===== src/rtl/alu_pkg.sv =====
// Shared op codes, FSM states and op-class helpers for alu_mdu.
package alu_pkg;

  localparam int unsigned OP_W = 5;

  typedef enum logic [OP_W-1:0] {
    ALU_ADD    = 5'd0,
    ALU_SUB    = 5'd1,
    ALU_XOR    = 5'd2,
    ALU_OR     = 5'd3,
    ALU_AND    = 5'd4,
    ALU_SLL    = 5'd5,
    ALU_SRL    = 5'd6,
    ALU_SRA    = 5'd7,
    ALU_SLT    = 5'd8,
    ALU_SLTU   = 5'd9,
    ALU_MUL    = 5'd10,
    ALU_MULH   = 5'd11,
    ALU_MULHSU = 5'd12,
    ALU_MULHU  = 5'd13,
    ALU_DIV    = 5'd14,
    ALU_DIVU   = 5'd15,
    ALU_REM    = 5'd16,
    ALU_REMU   = 5'd17
  } alu_op_e;

  typedef enum logic [1:0] {
    ST_IDLE = 2'd0,
    ST_BUSY = 2'd1,
    ST_DONE = 2'd2
  } state_e;

  function automatic logic is_muldiv(input logic [OP_W-1:0] op);
    return (op >= OP_W'(ALU_MUL)) && (op <= OP_W'(ALU_REMU));
  endfunction

  function automatic logic is_div(input logic [OP_W-1:0] op);
    return (op >= OP_W'(ALU_DIV)) && (op <= OP_W'(ALU_REMU));
  endfunction

endpackage


===== src/rtl/mdu_iter.sv =====
// Iterative multiply/divide datapath: one shift-add or restoring-divide step per cycle.
module mdu_iter
  import alu_pkg::*;
#(
  parameter int unsigned DATA_WIDTH = 32
) (
  input  logic                  clk,
  input  logic                  rst,
  input  logic                  flush,
  input  logic                  start,
  input  logic [OP_W-1:0]       op,
  input  logic [DATA_WIDTH-1:0] a,
  input  logic [DATA_WIDTH-1:0] b,
  output logic                  last_c,
  output logic [DATA_WIDTH-1:0] result_c
);

  localparam int unsigned DW    = DATA_WIDTH;
  localparam int unsigned CNT_W = $clog2(DATA_WIDTH) + 1;

  logic [2*DW-1:0]  acc;
  logic [2*DW-1:0]  acc_next;
  logic [2*DW-1:0]  prod_fix;
  logic [DW-1:0]    opnd;
  logic [CNT_W-1:0] cnt;
  logic             is_mul, want_hi, is_rem, neg_res;
  logic             sa, sb;
  logic [DW-1:0]    mag_a, mag_b;
  logic [DW:0]      mul_sum, rem_sh;
  logic [DW-1:0]    rem_new, div_sel;
  logic             ge;

  // Operand signedness per op; magnitudes feed the unsigned iteration
  always_comb begin
    sa = 1'b0;
    sb = 1'b0;
    case (op)
      OP_W'(ALU_MULH), OP_W'(ALU_DIV), OP_W'(ALU_REM): begin
        sa = a[DW-1];
        sb = b[DW-1];
      end
      OP_W'(ALU_MULHSU): sa = a[DW-1];
      default: ;
    endcase
  end

  assign mag_a = sa ? DW'(-a) : a;
  assign mag_b = sb ? DW'(-b) : b;

  // Multiplier/dividend sit in acc low half, multiplicand/divisor in opnd
  always_comb begin
    mul_sum  = {1'b0, acc[2*DW-1:DW]} + (acc[0] ? {1'b0, opnd} : '0);
    rem_sh   = {acc[2*DW-1:DW], acc[DW-1]};
    ge       = rem_sh >= {1'b0, opnd};
    rem_new  = DW'(rem_sh - (ge ? {1'b0, opnd} : '0));
    acc_next = is_mul ? {mul_sum, acc[DW-1:1]} : {rem_new, acc[DW-2:0], ge};
  end

  // Sign fixup applied to the value produced by the final step
  always_comb begin
    prod_fix = neg_res ? (2*DW)'(-acc_next) : acc_next;
    div_sel  = is_rem ? acc_next[2*DW-1:DW] : acc_next[DW-1:0];
    if (is_mul) begin
      result_c = want_hi ? prod_fix[2*DW-1:DW] : prod_fix[DW-1:0];
    end else begin
      result_c = neg_res ? DW'(-div_sel) : div_sel;
    end
  end

  assign last_c = (cnt == CNT_W'(1));

  always_ff @(posedge clk or posedge rst) begin
    if (rst) begin
      acc     <= '0;
      opnd    <= '0;
      cnt     <= '0;
      is_mul  <= 1'b0;
      want_hi <= 1'b0;
      is_rem  <= 1'b0;
      neg_res <= 1'b0;
    end else if (flush) begin
      cnt <= '0;
    end else if (start) begin
      acc     <= {{DW{1'b0}}, is_div(op) ? mag_a : mag_b};
      opnd    <= is_div(op) ? mag_b : mag_a;
      cnt     <= CNT_W'(DATA_WIDTH);
      is_mul  <= !is_div(op);
      want_hi <= (op != OP_W'(ALU_MUL));
      is_rem  <= (op == OP_W'(ALU_REM)) || (op == OP_W'(ALU_REMU));
      neg_res <= (op == OP_W'(ALU_REM)) ? sa : (sa ^ sb);
    end else if (cnt != '0) begin
      acc <= acc_next;
      cnt <= cnt - CNT_W'(1);
    end
  end

endmodule


===== src/rtl/alu_mdu.sv =====
// Handshaked execute-stage ALU with iterative RV32M multiply/divide.
module alu_mdu
  import alu_pkg::*;
#(
  parameter int unsigned DATA_WIDTH = 32
) (
  input  logic                  clk,
  input  logic                  rst,
  input  logic                  flush,
  input  logic                  in_valid,
  output logic                  in_ready,
  input  logic [4:0]            op,
  input  logic [DATA_WIDTH-1:0] a,
  input  logic [DATA_WIDTH-1:0] b,
  output logic                  out_valid,
  input  logic                  out_ready,
  output logic [DATA_WIDTH-1:0] out,
  output logic                  zero,
  output logic                  busy
);

  localparam int unsigned SHAMT_W = $clog2(DATA_WIDTH);
  localparam logic [DATA_WIDTH-1:0] MOST_NEG = {1'b1, {(DATA_WIDTH-1){1'b0}}};

  state_e                state;
  logic [SHAMT_W-1:0]    shamt;
  logic                  div_zero, div_ovf, use_iter, start;
  logic                  mdu_last_c;
  logic [DATA_WIDTH-1:0] base_res_c, mdu_res_c;

  assign shamt    = b[SHAMT_W-1:0];
  assign div_zero = is_div(op) && (b == '0);
  assign div_ovf  = ((op == OP_W'(ALU_DIV)) || (op == OP_W'(ALU_REM))) &&
                    (a == MOST_NEG) && (b == '1);
  assign use_iter = is_muldiv(op) && !div_zero && !div_ovf;
  assign start    = (state == ST_IDLE) && in_valid && use_iter && !flush;

  // Single-cycle results, including the divide corner cases that skip iteration
  always_comb begin
    base_res_c = a + b;
    case (op)
      OP_W'(ALU_SUB):  base_res_c = a - b;
      OP_W'(ALU_XOR):  base_res_c = a ^ b;
      OP_W'(ALU_OR):   base_res_c = a | b;
      OP_W'(ALU_AND):  base_res_c = a & b;
      OP_W'(ALU_SLL):  base_res_c = a << shamt;
      OP_W'(ALU_SRL):  base_res_c = a >> shamt;
      OP_W'(ALU_SRA):  base_res_c = DATA_WIDTH'($signed(a) >>> shamt);
      OP_W'(ALU_SLT):  base_res_c = DATA_WIDTH'($signed(a) < $signed(b));
      OP_W'(ALU_SLTU): base_res_c = DATA_WIDTH'(a < b);
      OP_W'(ALU_DIV), OP_W'(ALU_DIVU): base_res_c = div_zero ? '1 : a;
      OP_W'(ALU_REM), OP_W'(ALU_REMU): base_res_c = div_zero ? a : '0;
      default: ;
    endcase
  end

  mdu_iter #(
    .DATA_WIDTH(DATA_WIDTH)
  ) u_mdu_iter (
    .clk      (clk),
    .rst      (rst),
    .flush    (flush),
    .start    (start),
    .op       (op),
    .a        (a),
    .b        (b),
    .last_c   (mdu_last_c),
    .result_c (mdu_res_c)
  );

  always_ff @(posedge clk or posedge rst) begin
    if (rst) begin
      state     <= ST_IDLE;
      out       <= '0;
      zero      <= 1'b1;
      out_valid <= 1'b0;
      busy      <= 1'b0;
      in_ready  <= 1'b1;
    end else if (flush) begin
      state     <= ST_IDLE;
      out_valid <= 1'b0;
      busy      <= 1'b0;
      in_ready  <= 1'b1;
    end else begin
      case (state)
        ST_IDLE: begin
          if (in_valid) begin
            in_ready <= 1'b0;
            if (use_iter) begin
              state <= ST_BUSY;
              busy  <= 1'b1;
            end else begin
              state     <= ST_DONE;
              out       <= base_res_c;
              zero      <= (base_res_c == '0);
              out_valid <= 1'b1;
            end
          end
        end
        ST_BUSY: begin
          if (mdu_last_c) begin
            state     <= ST_DONE;
            busy      <= 1'b0;
            out       <= mdu_res_c;
            zero      <= (mdu_res_c == '0);
            out_valid <= 1'b1;
          end
        end
        ST_DONE: begin
          if (out_ready) begin
            state     <= ST_IDLE;
            out_valid <= 1'b0;
            in_ready  <= 1'b1;
          end
        end
        default: begin
          state     <= ST_IDLE;
          out_valid <= 1'b0;
          busy      <= 1'b0;
          in_ready  <= 1'b1;
        end
      endcase
    end
  end

endmodule


===== config.mk =====
export PLATFORM = asap7
export DESIGN_NAME = alu_mdu
export DESIGN_NICKNAME = d
export VERILOG_FILES = /design/src/rtl/alu_pkg.sv /design/src/rtl/mdu_iter.sv /design/src/rtl/alu_mdu.sv
export SDC_FILE = /design/constraint.sdc
export NUM_CORES = 1
export LEC_CHECK = 0
export BUFFER_PORTS_ARGS = -buffer_cell BUFx3_ASAP7_75t_R
export CAP_MARGIN = 15
export CORE_MARGIN = 1.5
export CORE_UTILIZATION = 40
export CORNER = WC
export DETAILED_ROUTE_END_ITERATION = 6
export HOLD_SLACK_MARGIN = 12.0
export MAX_ROUTING_LAYER = M5
export SETUP_SLACK_MARGIN = 5.0
export SLEW_MARGIN = 20
export SYNTH_ARGS = -nofsm -noshare
export SYNTH_HDL_FRONTEND = slang
export SYNTH_HIERARCHICAL = 1
export SYNTH_MINIMUM_KEEP_SIZE = 0
export SYNTH_SLANG_ARGS = --single-unit

===== constraint.sdc =====
# times in ps, capacitances in fF
create_clock -name clk -period 1570 [get_ports clk]
set_input_delay 78.5 -clock clk [delete_from_list [all_inputs] [get_ports clk]]
set_output_delay 78.5 -clock clk [all_outputs]
set_load 5 [all_outputs]

Word level (Yosys, flattened, before mapping)
Index checks and enable logic that the tools add are counted.
Word-level totals
  word-level logic and storage cells: 154
  output and inout bits: 36
  input port bits: 74
  register bits after elaboration: 144
Operators by class
  bitwise logic cells: 5
  mux-type cells: 52
  order comparisons: 6
  eq/ne operators: 31
  shifts and indexed selects: 3
  reduce and logical (&&, ||, !) cells: 35
  add/sub/neg operators: 9
Operators with widths (count)
  $mux W32: 15
  $pmux W32 S11: 1
  $mux W64: 4
  $logic_not A32 Y1: 3
  $neg A32 Y32: 3
  $eq A32 B32 Y1 const B: 2
  $lt A32 B32 Y1: 2
  $neg A64 Y64: 1
  $pmux W32 S2: 1
  $sub A32 B32 Y32: 2
  $add A32 B32 Y33: 1
  $ge A33 B32 Y1: 1
  $add A32 B32 Y32: 1
  $and A32 B32 Y32: 1
  $or A32 B32 Y32: 1
  $shl A32 B5 Y32: 1
  $shr A32 B5 Y32: 1
  $sshr A32 B5 Y32: 1
  $xor A32 B32 Y32: 1
  $eq A5 B4 Y1 const B: 6
  $eq A5 B3 Y1 const B: 4
  $mux W1: 18
  $mux W6: 3
  $ne A3 B3 Y1 const B: 5
  31 further kinds: 62

Longest topological paths before layout
Gate-level depths: netlist of run 1.
  depth in word-level cells: 11
  depth in mapped cells: 35
  mapped depth without buffers: 31

By module
The synthesis of run 1 kept the hierarchy.
Modules (own cells, without submodules)
  mdu_iter: instances 1, area each 298.905 um^2, cells each 2521
  alu_mdu: instances 1, area each 203.129 um^2, cells each 1861

Worst setup path before layout of run 1
Ideal clock, no wire load.
  path kind: register to register
  start: reg u_mdu_iter.acc[33]
  end: reg zero
  slack: -144.3 ps
  buffers on the path: 5
  setup time: 33.3 ps
  data arrival time: 1681.0 ps
  cell stages (with the launch flop): 35
  path through: DFFASRHQNx1 BUFx2 XOR2x2 OR4x1 OA211x2 OR3x2 AO21x1 BUFx6f BUFx2 BUFx2 AO21x1 FAx1 INVx1 NAND2x1 AND2x2 OR3x1 NAND2x1 AOI21x1 OA31x2 AOI211x1 OA211x2 NOR3x2 AND5x2 AND5x2 AND4x2 INVx2 OA31x2 OA211x2 BUFx6f OR4x1 OR5x1 OR3x1 OR5x1 OAI21x1 OR2x6
On the way
  longest elaborated chain between the ends: 11
  elaborated cells between the ends (all ways): 15
RTL lines
  start: declaration: line mdu_iter.sv:21  | logic [2*DW-1:0] acc;
  start signal: assignment: line mdu_iter.sv:84  | acc <= {{DW{1'b0}}, is_div(op) ? mag_a : mag_b};
  start signal: assignment: line mdu_iter.sv:92  | acc <= acc_next;
  $ge A33 B32 Y1: line mdu_iter.sv:54  | ge = rem_sh >= {1'b0, opnd};
  $mux W32: line mdu_iter.sv:55  | rem_new = DW'(rem_sh - (ge ? {1'b0, opnd} : '0));
  $sub A32 B32 Y32: line mdu_iter.sv:55
  $mux W64 (*): line mdu_iter.sv:56  | acc_next = is_mul ? {mul_sum, acc[DW-1:1]} : {rem_new, acc[DW-2:0], ge};
  $neg A64 Y64 or $mux W32 (tied branches): line mdu_iter.sv:61, mdu_iter.sv:62
  $mux W64 or $neg A32 Y32 (tied branches): line mdu_iter.sv:61, mdu_iter.sv:66
  $mux W32, on equally long branches: line mdu_iter.sv:64, mdu_iter.sv:66
  $mux W32 (*): line mdu_iter.sv:63  | if (is_mul) begin
  net mdu_res_c[31]: line alu_mdu.sv:29  | logic [DATA_WIDTH-1:0] base_res_c, mdu_res_c;
  $logic_not A32 Y1 (*): line alu_mdu.sv:105  | zero <= (mdu_res_c == '0);
  $mux W1 (*): line alu_mdu.sv:101  | if (mdu_last_c) begin
  $pmux W1 S2 (*): line alu_mdu.sv:85  | case (state)
  end signal: assignment: line alu_mdu.sv:95  | zero <= (base_res_c == '0);
  end signal: assignment: line alu_mdu.sv:105
  end: declaration: line alu_mdu.sv:18  | output logic zero,
The timed path passes the listed nets; every way through them passes the cells marked *. The select of a mux whose other input is x is not followed.
A chain may end at the register's enable or synchronous reset.

Final worst setup path of run 1
  start: reg u_mdu_iter.acc[0]
  end: reg zero
On the way
  longest elaborated chain between the ends: 10
  elaborated cells between the ends (all ways): 13
RTL lines
  $mux W32: line mdu_iter.sv:52  | mul_sum = {1'b0, acc[2*DW-1:DW]} + (acc[0] ? {1'b0, opnd} : '0);
  $add A32 B32 Y33: line mdu_iter.sv:52
  $mux W64 (*): line mdu_iter.sv:56
  $neg A64 Y64 or $mux W32 (tied branches): line mdu_iter.sv:61, mdu_iter.sv:62
  $mux W64 or $neg A32 Y32 (tied branches): line mdu_iter.sv:61, mdu_iter.sv:66
  $mux W32, on equally long branches: line mdu_iter.sv:64, mdu_iter.sv:66
  $mux W32 (*): line mdu_iter.sv:63
  net mdu_res_c[31]: line alu_mdu.sv:29
  $logic_not A32 Y1 (*): line alu_mdu.sv:105
  $mux W1 (*): line alu_mdu.sv:101
  $pmux W1 S2 (*): line alu_mdu.sv:85
Marks and branches as above.

==> flow_summary.json, run 1 <==
{
  "worstSkewPairLatency_ps": 129,
  "place_congestion": 0.786,
  "min_period_ps": 1539,
  "layout_common_cells": "478 x AO21x1, 331 x NAND2x1, 317 x AND2x2, 251 x INVx1, 236 x OA211x2",
  "grt_pass1_vias": 38796,
  "synth_cells": 4382,
  "design_area_sq_um": 524,
  "dp_hpwl_mm": 15.0,
  "worst_path_max_delay_cell": "DFFASRHQNx1",
  "maxCapViolations": 0,
  "yosys_register_bits": 144,
  "drive_gt1_share_pct": 40.7,
  "clockBufferDepth": 2,
  "fp.dieArea_sq_um": 1480,
  "grt_pass1_wl_mm": 26.5,
  "routed_wl_mm": 19.0,
  "final_common_cell": "AO21x1",
  "r2r_cells": 28,
  "vias": 48139,
  "p_per_area_nw_per_um2": 4110,
  "relSlewSlack_pct": 17.6,
  "grt_usage_pct": 19.2,
  "min-delay-start": "flush",
  "cellLeakagePower_nw": 5440,
  "slew_violations": 0,
  "diodes": 0,
  "ctsHtreeMaxLevel": 4,
  "critPathBufInv": 2,
  "min_path_type": "in -> reg",
  "hold_depth": 4,
  "cp.arrival_ps": 1628,
  "max_stage_delay_ps": 127,
  "drc": 0,
  "drt-initial-drc-count": 1518,
  "crit_path_end_kind": "register",
  "fin_nets": 4592,
  "coreArea_sq_um": 1240,
  "fill_cells": 6606,
  "place_ws_ps": 21.7,
  "grt_overflow": 0,
  "ys_seq_area_share_pct": 10.9,
  "syn_area_per_cell_sq_um": 0.115,
  "start_kind": "register",
  "status": "complete, no violations",
  "crit_start": "u_mdu_iter/acc[0]$_DFFE_PP0P_",
  "mappedNetlistArea_sq_um": 502,
  "r2r_slack_ps": 31,
  "drtPass1Iterations": 6,
  "finalCritPeriodShare_pct": 98.0,
  "rsz0062_at_grt": "false",
  "grt_max_degree": 71,
  "placementRows": 130,
  "wl_per_cell_microns": 3.93,
  "vdd_drop_max_v": 0.00174,
  "ys.flop_type": "DFFASRHQNx1",
  "die_h_microns": 38.4,
  "worstReg2RegStart": "u_mdu_iter/acc[0]$_DFFE_PP0P_",
  "syn_to_final_growth_pct": 4.44,
  "vias_per_cell": 9.92,
  "worst_clock_skew_ps": 14.6,
  "start_util_pct": 40.4,
  "synthArstFlopShare_pct": 100,
  "setup_violations": 0,
  "worstPathRequired_ps": 1658,
  "cts-buffers-inserted": 17,
  "cts_tree": "built",
  "synth-warning-count": 33,
  "criticalPathCategory": "reg -> reg",
  "placed_cell_area_sq_um": 513,
  "io_pins": 110,
  "fin_ws_ps": 30.6,
  "chipWidth_microns": 38.4,
  "clockRootBuffer": "BUFx8",
  "ant_nets": 0,
  "clkSlewWorstSetupHoldPaths_ps": 20,
  "fin_tns_setup_ps": 0,
  "whs_ps": 33.6,
  "io_buffers": 109,
  "cts.sinks": 144,
  "worst_slew_pin_slew_ps": 264,
  "timing.rr.end": "zero$_DFFE_PP1P_",
  "path_max_fanout": 6,
  "whs_endpoint": "state[1]$_DFFE_PP0P_",
  "synth_cell_types": 60,
  "hold_viol": 0,
  "cpLargestDelayFamily": "simple AND/OR/NAND/NOR gates",
  "max_freq_mhz": 650
}
==> state kept, by name, summed over array words and instances, names as in the netlist, 2 cells and up <==
signal	flops
state	2
u_mdu_iter/opnd	32
out	32
u_mdu_iter/cnt	6
u_mdu_iter/acc	64
==> layer usage <==
metal | up-vias | track usage (%) | wire length [microns]
M7 | - | - | 0
M6 | 0 | - | 0
M5 | 0 | 1.89 | 356
M4 | 289 | 4.43 | 2820
M3 | 4634 | 30.1 | 9200
M2 | 26982 | 35.1 | 6670
M1 | 16234 | - | -
==> power by group <==
| group | switching [W] | leakage (nW) | internal (W) |
|---|---|---|---|
| clock | 0.0000432 | 150 | 0.0000695 |
| sequential | 0.0000327 | 335 | 0.000139 |
| combinational | 0.00101 | 4960 | 0.000857 |
| total | 0.00109 | 5440 | 0.00107 |
==> worst max path at each step <==
stage / to / slack, ps / cells past startpoint
2_1_floorplan: zero$_DFFE_PP1P_ / -49 / 34
3_3_place_gp: zero$_DFFE_PP1P_ / 27 / 31
3_5_place_dp: zero$_DFFE_PP1P_ / 22 / 30
6_report: zero$_DFFE_PP1P_ / 31 / 28
5_1_grt: zero$_DFFE_PP1P_ / 6 / 28
4_1_cts: zero$_DFFE_PP1P_ / 17 / 31
==> logic make-up after synthesis <==
family | count (synthesis) | share of synthesized area (%)
AND/OR/NAND/NOR | 1549 | 28.8
buffers and inverters | 642 | 8.31
XOR/XNOR | 327 | 10.5
other | 2 | 0.0174
AO/OA/AOI/OAI | 1646 | 39.5
flip-flops | 144 | 10.9
adder cells (fa/ha/maj) | 72 | 1.97
==> cell type report <==
type	count	area (sq um)	share of cell area, %
tap	326	9.51	1.81
inverter	267	12.0	2.29
tie	144	6.30	1.20
sequential	144	54.6	10.4
timing repair buffer	344	28.2	5.38
clock inverter	9	1.06	0.203
multi-input combinational	3594	406	77.5
clock buffer	23	6.31	1.20
==> per-stage QoR <==
step / power, W / util, % / cells
floorplan: 0.00167 / - / 4524
global placement: 0.00198 / 41.3 / 4781
detailed placement: 0.00198 / 41.4 / 4783
CTS: 0.00210 / 42.0 / 4823
global route: 0.00221 / 42.2 / 4851
finish: 0.00216 / 42.2 / 4851
==> cell usage after synthesis, types with 83 or more instances <==
master       instances  area, sq um
AO221x1             86         12.5
BUFx2              300         21.9
AND2x2             318         27.8
OAI21x1            105         12.2
OA21x2             203         20.7
AO22x1              83         10.9
DFFASRHQNx1        144         54.6
OA211x2            236         27.5
OR3x1              163         14.3
INVx1              258         11.3
AO21x1             480         42.0
NOR2x1             174         15.2
AND3x1             174         15.2
NAND2x1            331         29.0
AOI21x1            106         12.4
XNOR2x2            214         34.3
XOR2x2             107         17.2
OR2x2              102         8.92
==> tightest hold or removal path: stages <==
cell	delay, ps
BUFx2	19
BUFx3	36
OR4x1	32
NAND2x1	11
==> what timing repair did <==
action / in CTS / in global routing
hold buffers: 6 / 0
setup endpoints to repair: 1 / 1
pin swaps: 0 / 7
resized for setup: 0 / 5
setup buffers: 2 / 25
endpoints found under the hold margin: 52 / 0
Power figures use the tool's default switching activity.
==> run 2: changes to the inputs <==
--- a/config.mk
+++ b/config.mk
@@ -8,11 +8,12 @@
 export BUFFER_PORTS_ARGS = -buffer_cell BUFx3_ASAP7_75t_R
 export CAP_MARGIN = 15
 export CORE_MARGIN = 1.5
-export CORE_UTILIZATION = 40
+export CORE_UTILIZATION = 45
 export CORNER = WC
 export DETAILED_ROUTE_END_ITERATION = 6
 export HOLD_SLACK_MARGIN = 12.0
 export MAX_ROUTING_LAYER = M5
+export PLACE_DENSITY = 0.65
 export SETUP_SLACK_MARGIN = 5.0
 export SLEW_MARGIN = 20
 export SYNTH_ARGS = -nofsm -noshare
==> flow_summary.json, run 2 (synthesis gave the netlist of run 1 again) <==
{
  "largest-register": "u_mdu_iter/acc",
  "finalCritPeriodShare_pct": 98.2,
  "grt_pass1_wl_mm": 25.5,
  "worstPathRequired_ps": 1660,
  "vias": 47399,
  "cpLargestDelayFamily": "compound AO/OA/AOI/OAI gates",
  "start_kind": "register",
  "drt-initial-drc-count": 1407,
  "die_h_microns": 36.4,
  "fp.dieArea_sq_um": 1330,
  "fin_tns_setup_ps": 0,
  "maxCapViolations": 0,
  "worst_slew_pin_slew_ps": 249,
  "r2r_cells": 25,
  "vias_per_cell": 9.88,
  "worstSkewPairLatency_ps": 128,
  "dp_hpwl_mm": 14.3,
  "drive_gt1_share_pct": 40.3,
  "cts-buffers-inserted": 17,
  "m4_usage_pct": 6.68,
  "relSlewSlack_pct": 22.3,
  "whs_ps": 24.0,
  "grtUsagem2_pct": 36.2,
  "final_common_cell": "AO21x1",
  "drc": 0,
  "design_area_sq_um": 520,
  "wl_per_cell_microns": 3.82,
  "path_max_fanout": 26,
  "largest_register_ffs": 64,
  "setup_violations": 0,
  "min_path_type": "in -> async",
  "io_buffers": 109,
  "p_total_w": 0.00212,
  "layout_common_cells": "478 x AO21x1, 331 x NAND2x1, 317 x AND2x2, 250 x INVx1, 236 x OA211x2",
  "worstReg2RegStart": "u_mdu_iter/acc[57]$_DFFE_PP0P_",
  "worst_clock_skew_ps": 15.0,
  "placed_cell_area_sq_um": 511,
  "r2r_slack_ps": 28,
  "clockBufferDepth": 2,
  "cts.sinks": 144,
  "hold_viol": 0,
  "worst_path_max_delay_cell": "DFFASRHQNx1",
  "cp.arrival_ps": 1631,
  "grt_pass1_vias": 38647,
  "syn_to_final_growth_pct": 3.66,
  "crit_path_end_kind": "register",
  "grt_usage_pct": 20.7,
  "place_congestion": 0.801,
  "max_stage_delay_ps": 102,
  "fin_nets": 4556,
  "criticalPathCategory": "reg -> reg",
  "worst-path-stages": 25,
  "grt_overflow": 0,
  "coreArea_sq_um": 1110,
  "cts_tree": "built",
  "clkSlewWorstSetupHoldPaths_ps": 21,
  "chipWidth_microns": 36.4,
  "grt_max_degree": 82,
  "placementRows": 123,
  "p_per_area_nw_per_um2": 4070,
  "clockRootBuffer": "BUFx8",
  "drtPass1Iterations": 5,
  "timing.rr.end": "zero$_DFFE_PP1P_",
  "io_pins": 110,
  "min_period_ps": 1542,
  "status": "complete, no violations",
  "rsz0062_at_grt": "false",
  "vdd_drop_max_v": 0.00164,
  "routed_wl_mm": 18.3,
  "final_core_utilization_pct": 47.0,
  "critPathBufInv": 4,
  "ant_nets": 0,
  "grt_most_used_layer": "M2",
  "slew_violations": 0,
  "ctsHtreeMaxLevel": 4,
  "use_m3_pct": 31.3,
  "cellLeakagePower_nw": 5390,
  "diodes": 0,
  "max_freq_mhz": 649,
  "start_util_pct": 45.3,
  "reg_top3": "u_mdu_iter/acc (64), out (32), u_mdu_iter/opnd (32)"
}
[run 2: changes by cell type in the layout (fill, tap and decap cells not counted), sizes merged]
cell and change:
BUF -41, CKINVDC +1, INV +4
[run 2: how the worst max path moves through the flow]
stage	start	endpoint	slack, ps
6_report	u_mdu_iter/acc[57]$_DFFE_PP0P_	zero$_DFFE_PP1P_	28
4_1_cts	u_mdu_iter/acc[33]$_DFFE_PP0P_	zero$_DFFE_PP1P_	11
3_3_place_gp	u_mdu_iter/acc[33]$_DFFE_PP0P_	zero$_DFFE_PP1P_	21
2_1_floorplan	u_mdu_iter/acc[33]$_DFFE_PP0P_	zero$_DFFE_PP1P_	-49
5_1_grt	u_mdu_iter/acc[51]$_DFFE_PP0P_	zero$_DFFE_PP1P_	5
3_5_place_dp	u_mdu_iter/acc[33]$_DFFE_PP0P_	zero$_DFFE_PP1P_	19
[run 2: what timing repair did]
action / in CTS / in global routing
endpoints found under the hold margin: 43 / 0
hold buffers: 6 / 0
gates resized for setup: 0 / 8
setup endpoints to repair: 0 / 1
setup buffers: 0 / 18
[run 2: layout make-up]
type	count	area [sq um]
clock buffer	18	5.48
clock inverter	14	1.74
fill	5986	588
inverter	267	12.0
multi-input combinational	3594	406
sequential	144	54.6
tap	308	8.98
tie	144	6.30
timing repair buffer	308	25.1
[run 2: power by group]
part | internal [W] | switching [W]
combinational | 0.000838 | 0.000994
clock | 0.0000630 | 0.0000465
sequential | 0.000139 | 0.0000328
total | 0.00104 | 0.00107
[run 2: worst reg2reg max path, stage delays in order, from the launching register on]
cell and delay [ps]:
DFFASRHQNx1 102, BUFx2 52, AOI22x1 28, AND5x2 79, AO221x1 71, BUFx3 78, AO21x2 89, BUFx5 84
OAI21x1 31, AO32x1 67, OA211x2 65, OA211x2 59, BUFx2 44, OA221x2 60, OR3x1 52, XNOR2x1 42
AO221x1 62, OR3x1 49, OA31x2 42, OA211x2 65, OR4x1 58, OR5x1 62, OR3x1 47, OR5x1 66
OAI21x1 18, OR2x6 39
[run 2: stage by stage]
stage,std cells,worst slack (ps)
final,4797,28.3
after global routing,4797,4.69
after CTS,4777,11.1
after detailed placement,4739,19.5
after global placement,4739,21.2
after floorplan,4524,-48.8
[run 2: layer usage]
layer,routed length [microns],up-vias
M1,-,16162
M2,5970,26069
M3,8570,4772
M4,3150,396
M5,622,0
M6,0,0
M7,0,-
==> run 3: changes to the inputs <==
--- a/config.mk
+++ b/config.mk
@@ -7,13 +7,15 @@
 export LEC_CHECK = 0
 export BUFFER_PORTS_ARGS = -buffer_cell BUFx3_ASAP7_75t_R
 export CAP_MARGIN = 15
+export CELL_PAD_IN_SITES_DETAIL_PLACEMENT = 0
+export CELL_PAD_IN_SITES_GLOBAL_PLACEMENT = 2
 export CORE_MARGIN = 1.5
-export CORE_UTILIZATION = 45
+export CORE_UTILIZATION = 38
 export CORNER = WC
 export DETAILED_ROUTE_END_ITERATION = 6
 export HOLD_SLACK_MARGIN = 12.0
 export MAX_ROUTING_LAYER = M5
-export PLACE_DENSITY = 0.65
+export PLACE_DENSITY_LB_ADDON = 0.1
 export SETUP_SLACK_MARGIN = 5.0
 export SLEW_MARGIN = 20
 export SYNTH_ARGS = -nofsm -noshare
==> flow_summary.json, run 3 (synthesis gave the netlist of run 1 again) <==
{
  "crit_path_end_kind": "register",
  "largest_register_ffs": 64,
  "max_freq_mhz": 647,
  "ctsHtreeMaxLevel": 4,
  "cts.sinks": 144,
  "min_path_type": "in -> reg",
  "cts_tree": "built",
  "start_util_pct": 38.2,
  "grt_pass1_wl_mm": 28.6,
  "max_stage_delay_ps": 117,
  "clkSlewWorstSetupHoldPaths_ps": 25,
  "dp_hpwl_mm": 16.9,
  "syn_to_final_growth_pct": 5.13,
  "routed_wl_mm": 21.3,
  "status": "complete, no violations",
  "vias": 47935,
  "fin_nets": 4608,
  "place_congestion": 0.754,
  "fin_tns_setup_ps": 0,
  "grt_overflow": 0,
  "coreArea_sq_um": 1310,
  "worstSkewPairLatency_ps": 139,
  "io_buffers": 109,
  "diodes": 0,
  "clockBufferDepth": 2,
  "cpLargestDelayFamily": "simple AND/OR/NAND/NOR gates",
  "grt_pass1_vias": 38235,
  "drtPass1Iterations": 4,
  "relSlewSlack_pct": 20.5,
  "chipWidth_microns": 39.3,
  "criticalPathCategory": "reg -> reg",
  "grt_usage_pct": 20.3,
  "final_common_cell": "AO21x1",
  "drc": 0,
  "worst_slew_pin_slew_ps": 254,
  "crit_top_cell": "NAND2x1",
  "p_per_area_nw_per_um2": 4160,
  "hold_viol": 0,
  "fp.dieArea_sq_um": 1550,
  "design_area_sq_um": 528,
  "vdd_drop_max_v": 0.00192,
  "clockRootBuffer": "BUFx8",
  "ant_nets": 0,
  "cp.arrival_ps": 1645,
  "grt_max_degree": 90,
  "placed_cell_area_sq_um": 515,
  "min_period_ps": 1546,
  "cts-buffers-inserted": 17,
  "maxCapViolations": 0,
  "worst_clock_skew_ps": 27.6,
  "drt-initial-drc-count": 1277,
  "wl_per_cell_microns": 4.36,
  "worst_path_max_delay_cell": "DFFASRHQNx1",
  "critPathBufInv": 1,
  "layout_common_cells": "478 x AO21x1, 331 x NAND2x1, 317 x AND2x2, 250 x INVx1, 236 x OA211x2",
  "largest-register": "u_mdu_iter/acc",
  "path_max_fanout": 6,
  "drive_gt1_share_pct": 41.0,
  "worstPathRequired_ps": 1669,
  "final_core_utilization_pct": 40.2,
  "placementRows": 134,
  "cellLeakagePower_nw": 5460,
  "instances_no_fill": 4877,
  "io_pins": 110,
  "setup_violations": 0,
  "slew_violations": 0,
  "start_kind": "register",
  "reg_top3": "u_mdu_iter/acc (64), out (32), u_mdu_iter/opnd (32)",
  "die_h_microns": 39.3,
  "rsz0062_at_grt": "true",
  "finalCritPeriodShare_pct": 98.5,
  "vias_per_cell": 9.83,
  "dp.cells": 4817
}
-- run 3: report_power, final --
part / leakage [nW] / total [W] / switching [W] / internal (W)
Combinational: 4970 / 0.00190 / 0.00104 / 0.000861
Clock: 156 / 0.000119 / 0.0000533 / 0.0000652
Sequential: 335 / 0.000174 / 0.0000349 / 0.000139
-- run 3: per-stage QoR --
| step | hold slack [ps] | worst slack, ps | total power [W] |
|---|---|---|---|
| 3_5_place_dp | 87.8 | -12.0 | 0.00203 |
| 5_1_grt | 12.1 | -12.0 | 0.00226 |
| 6_report | 18.1 | 23.7 | 0.00220 |
| 2_1_floorplan | 79.4 | -48.8 | 0.00167 |
| 3_3_place_gp | 88.3 | -6.79 | 0.00204 |
| 4_1_cts | 19.4 | 11.4 | 0.00216 |
-- run 3: layout make-up --
| class | instances | area (sq um) |
|---|---|---|
| Clock buffer | 17 | 5.31 |
| Clock inverter | 15 | 4.01 |
| Fill cell | 7290 | 785 |
| Inverter | 267 | 12.0 |
| Multi-Input combinational cell | 3594 | 407 |
| Sequential cell | 144 | 54.6 |
| Tap cell | 336 | 9.80 |
| Tie cell | 144 | 6.30 |
| Timing Repair Buffer | 360 | 29.1 |
-- run 3: final timing paths --
check	start	to	slack, ps	cells after the start
setup / recovery	u_mdu_iter/acc[51]$_DFFE_PP0P_	zero$_DFFE_PP1P_	24	30
setup reg to reg	u_mdu_iter/acc[51]$_DFFE_PP0P_	zero$_DFFE_PP1P_	24	30
max in group asynchronous	rst	u_mdu_iter/acc[39]$_DFFE_PP0P_	1301	5
hold reg to reg	out[0]$_DFFE_PP0P_	out[0]$_DFFE_PP0P_	88	1
min in group asynchronous	rst	out[22]$_DFFE_PP0P_	27	4
hold / removal	out_ready	state[1]$_DFFE_PP0P_	18	5
-- run 3: what timing repair did --
| action | 4_1_cts | 5_1_grt |
|---|---|---|
| setup buffers | 3 | 16 |
| pin swaps | 1 | 10 |
| setup endpoints to repair | 1 | 1 |
| hold buffers | 6 | 1 |
| gates resized for setup | 1 | 9 |
| hold endpoints to repair | 54 | 1 |
-- run 3: worst register-to-register path: cells and delay by family, from the launching register on --
kind,cells,stage delay [ps]
flops,1,117
compound gates,10,450
xor+xnor,2,102
simple gates,16,778
buf+inv,1,30
fa+ha+maj,1,35
-- run 3: metal layers --
| layer | part of all wire [%] | vias to the layer above | global-route usage (%) | routed length (microns) |
|---|---|---|---|---|
| M6 | 0 | 0 | - | 0 |
| M4 | 13 | 174 | 6.72 | 2720 |
| M2 | 42 | 27927 | 39.7 | 8950 |
| M3 | 44 | 3568 | 28.6 | 9400 |
| M7 | 0 | - | - | 0 |
| M1 | - | 16266 | - | - |
| M5 | 0.98 | 0 | 1.33 | 209 |
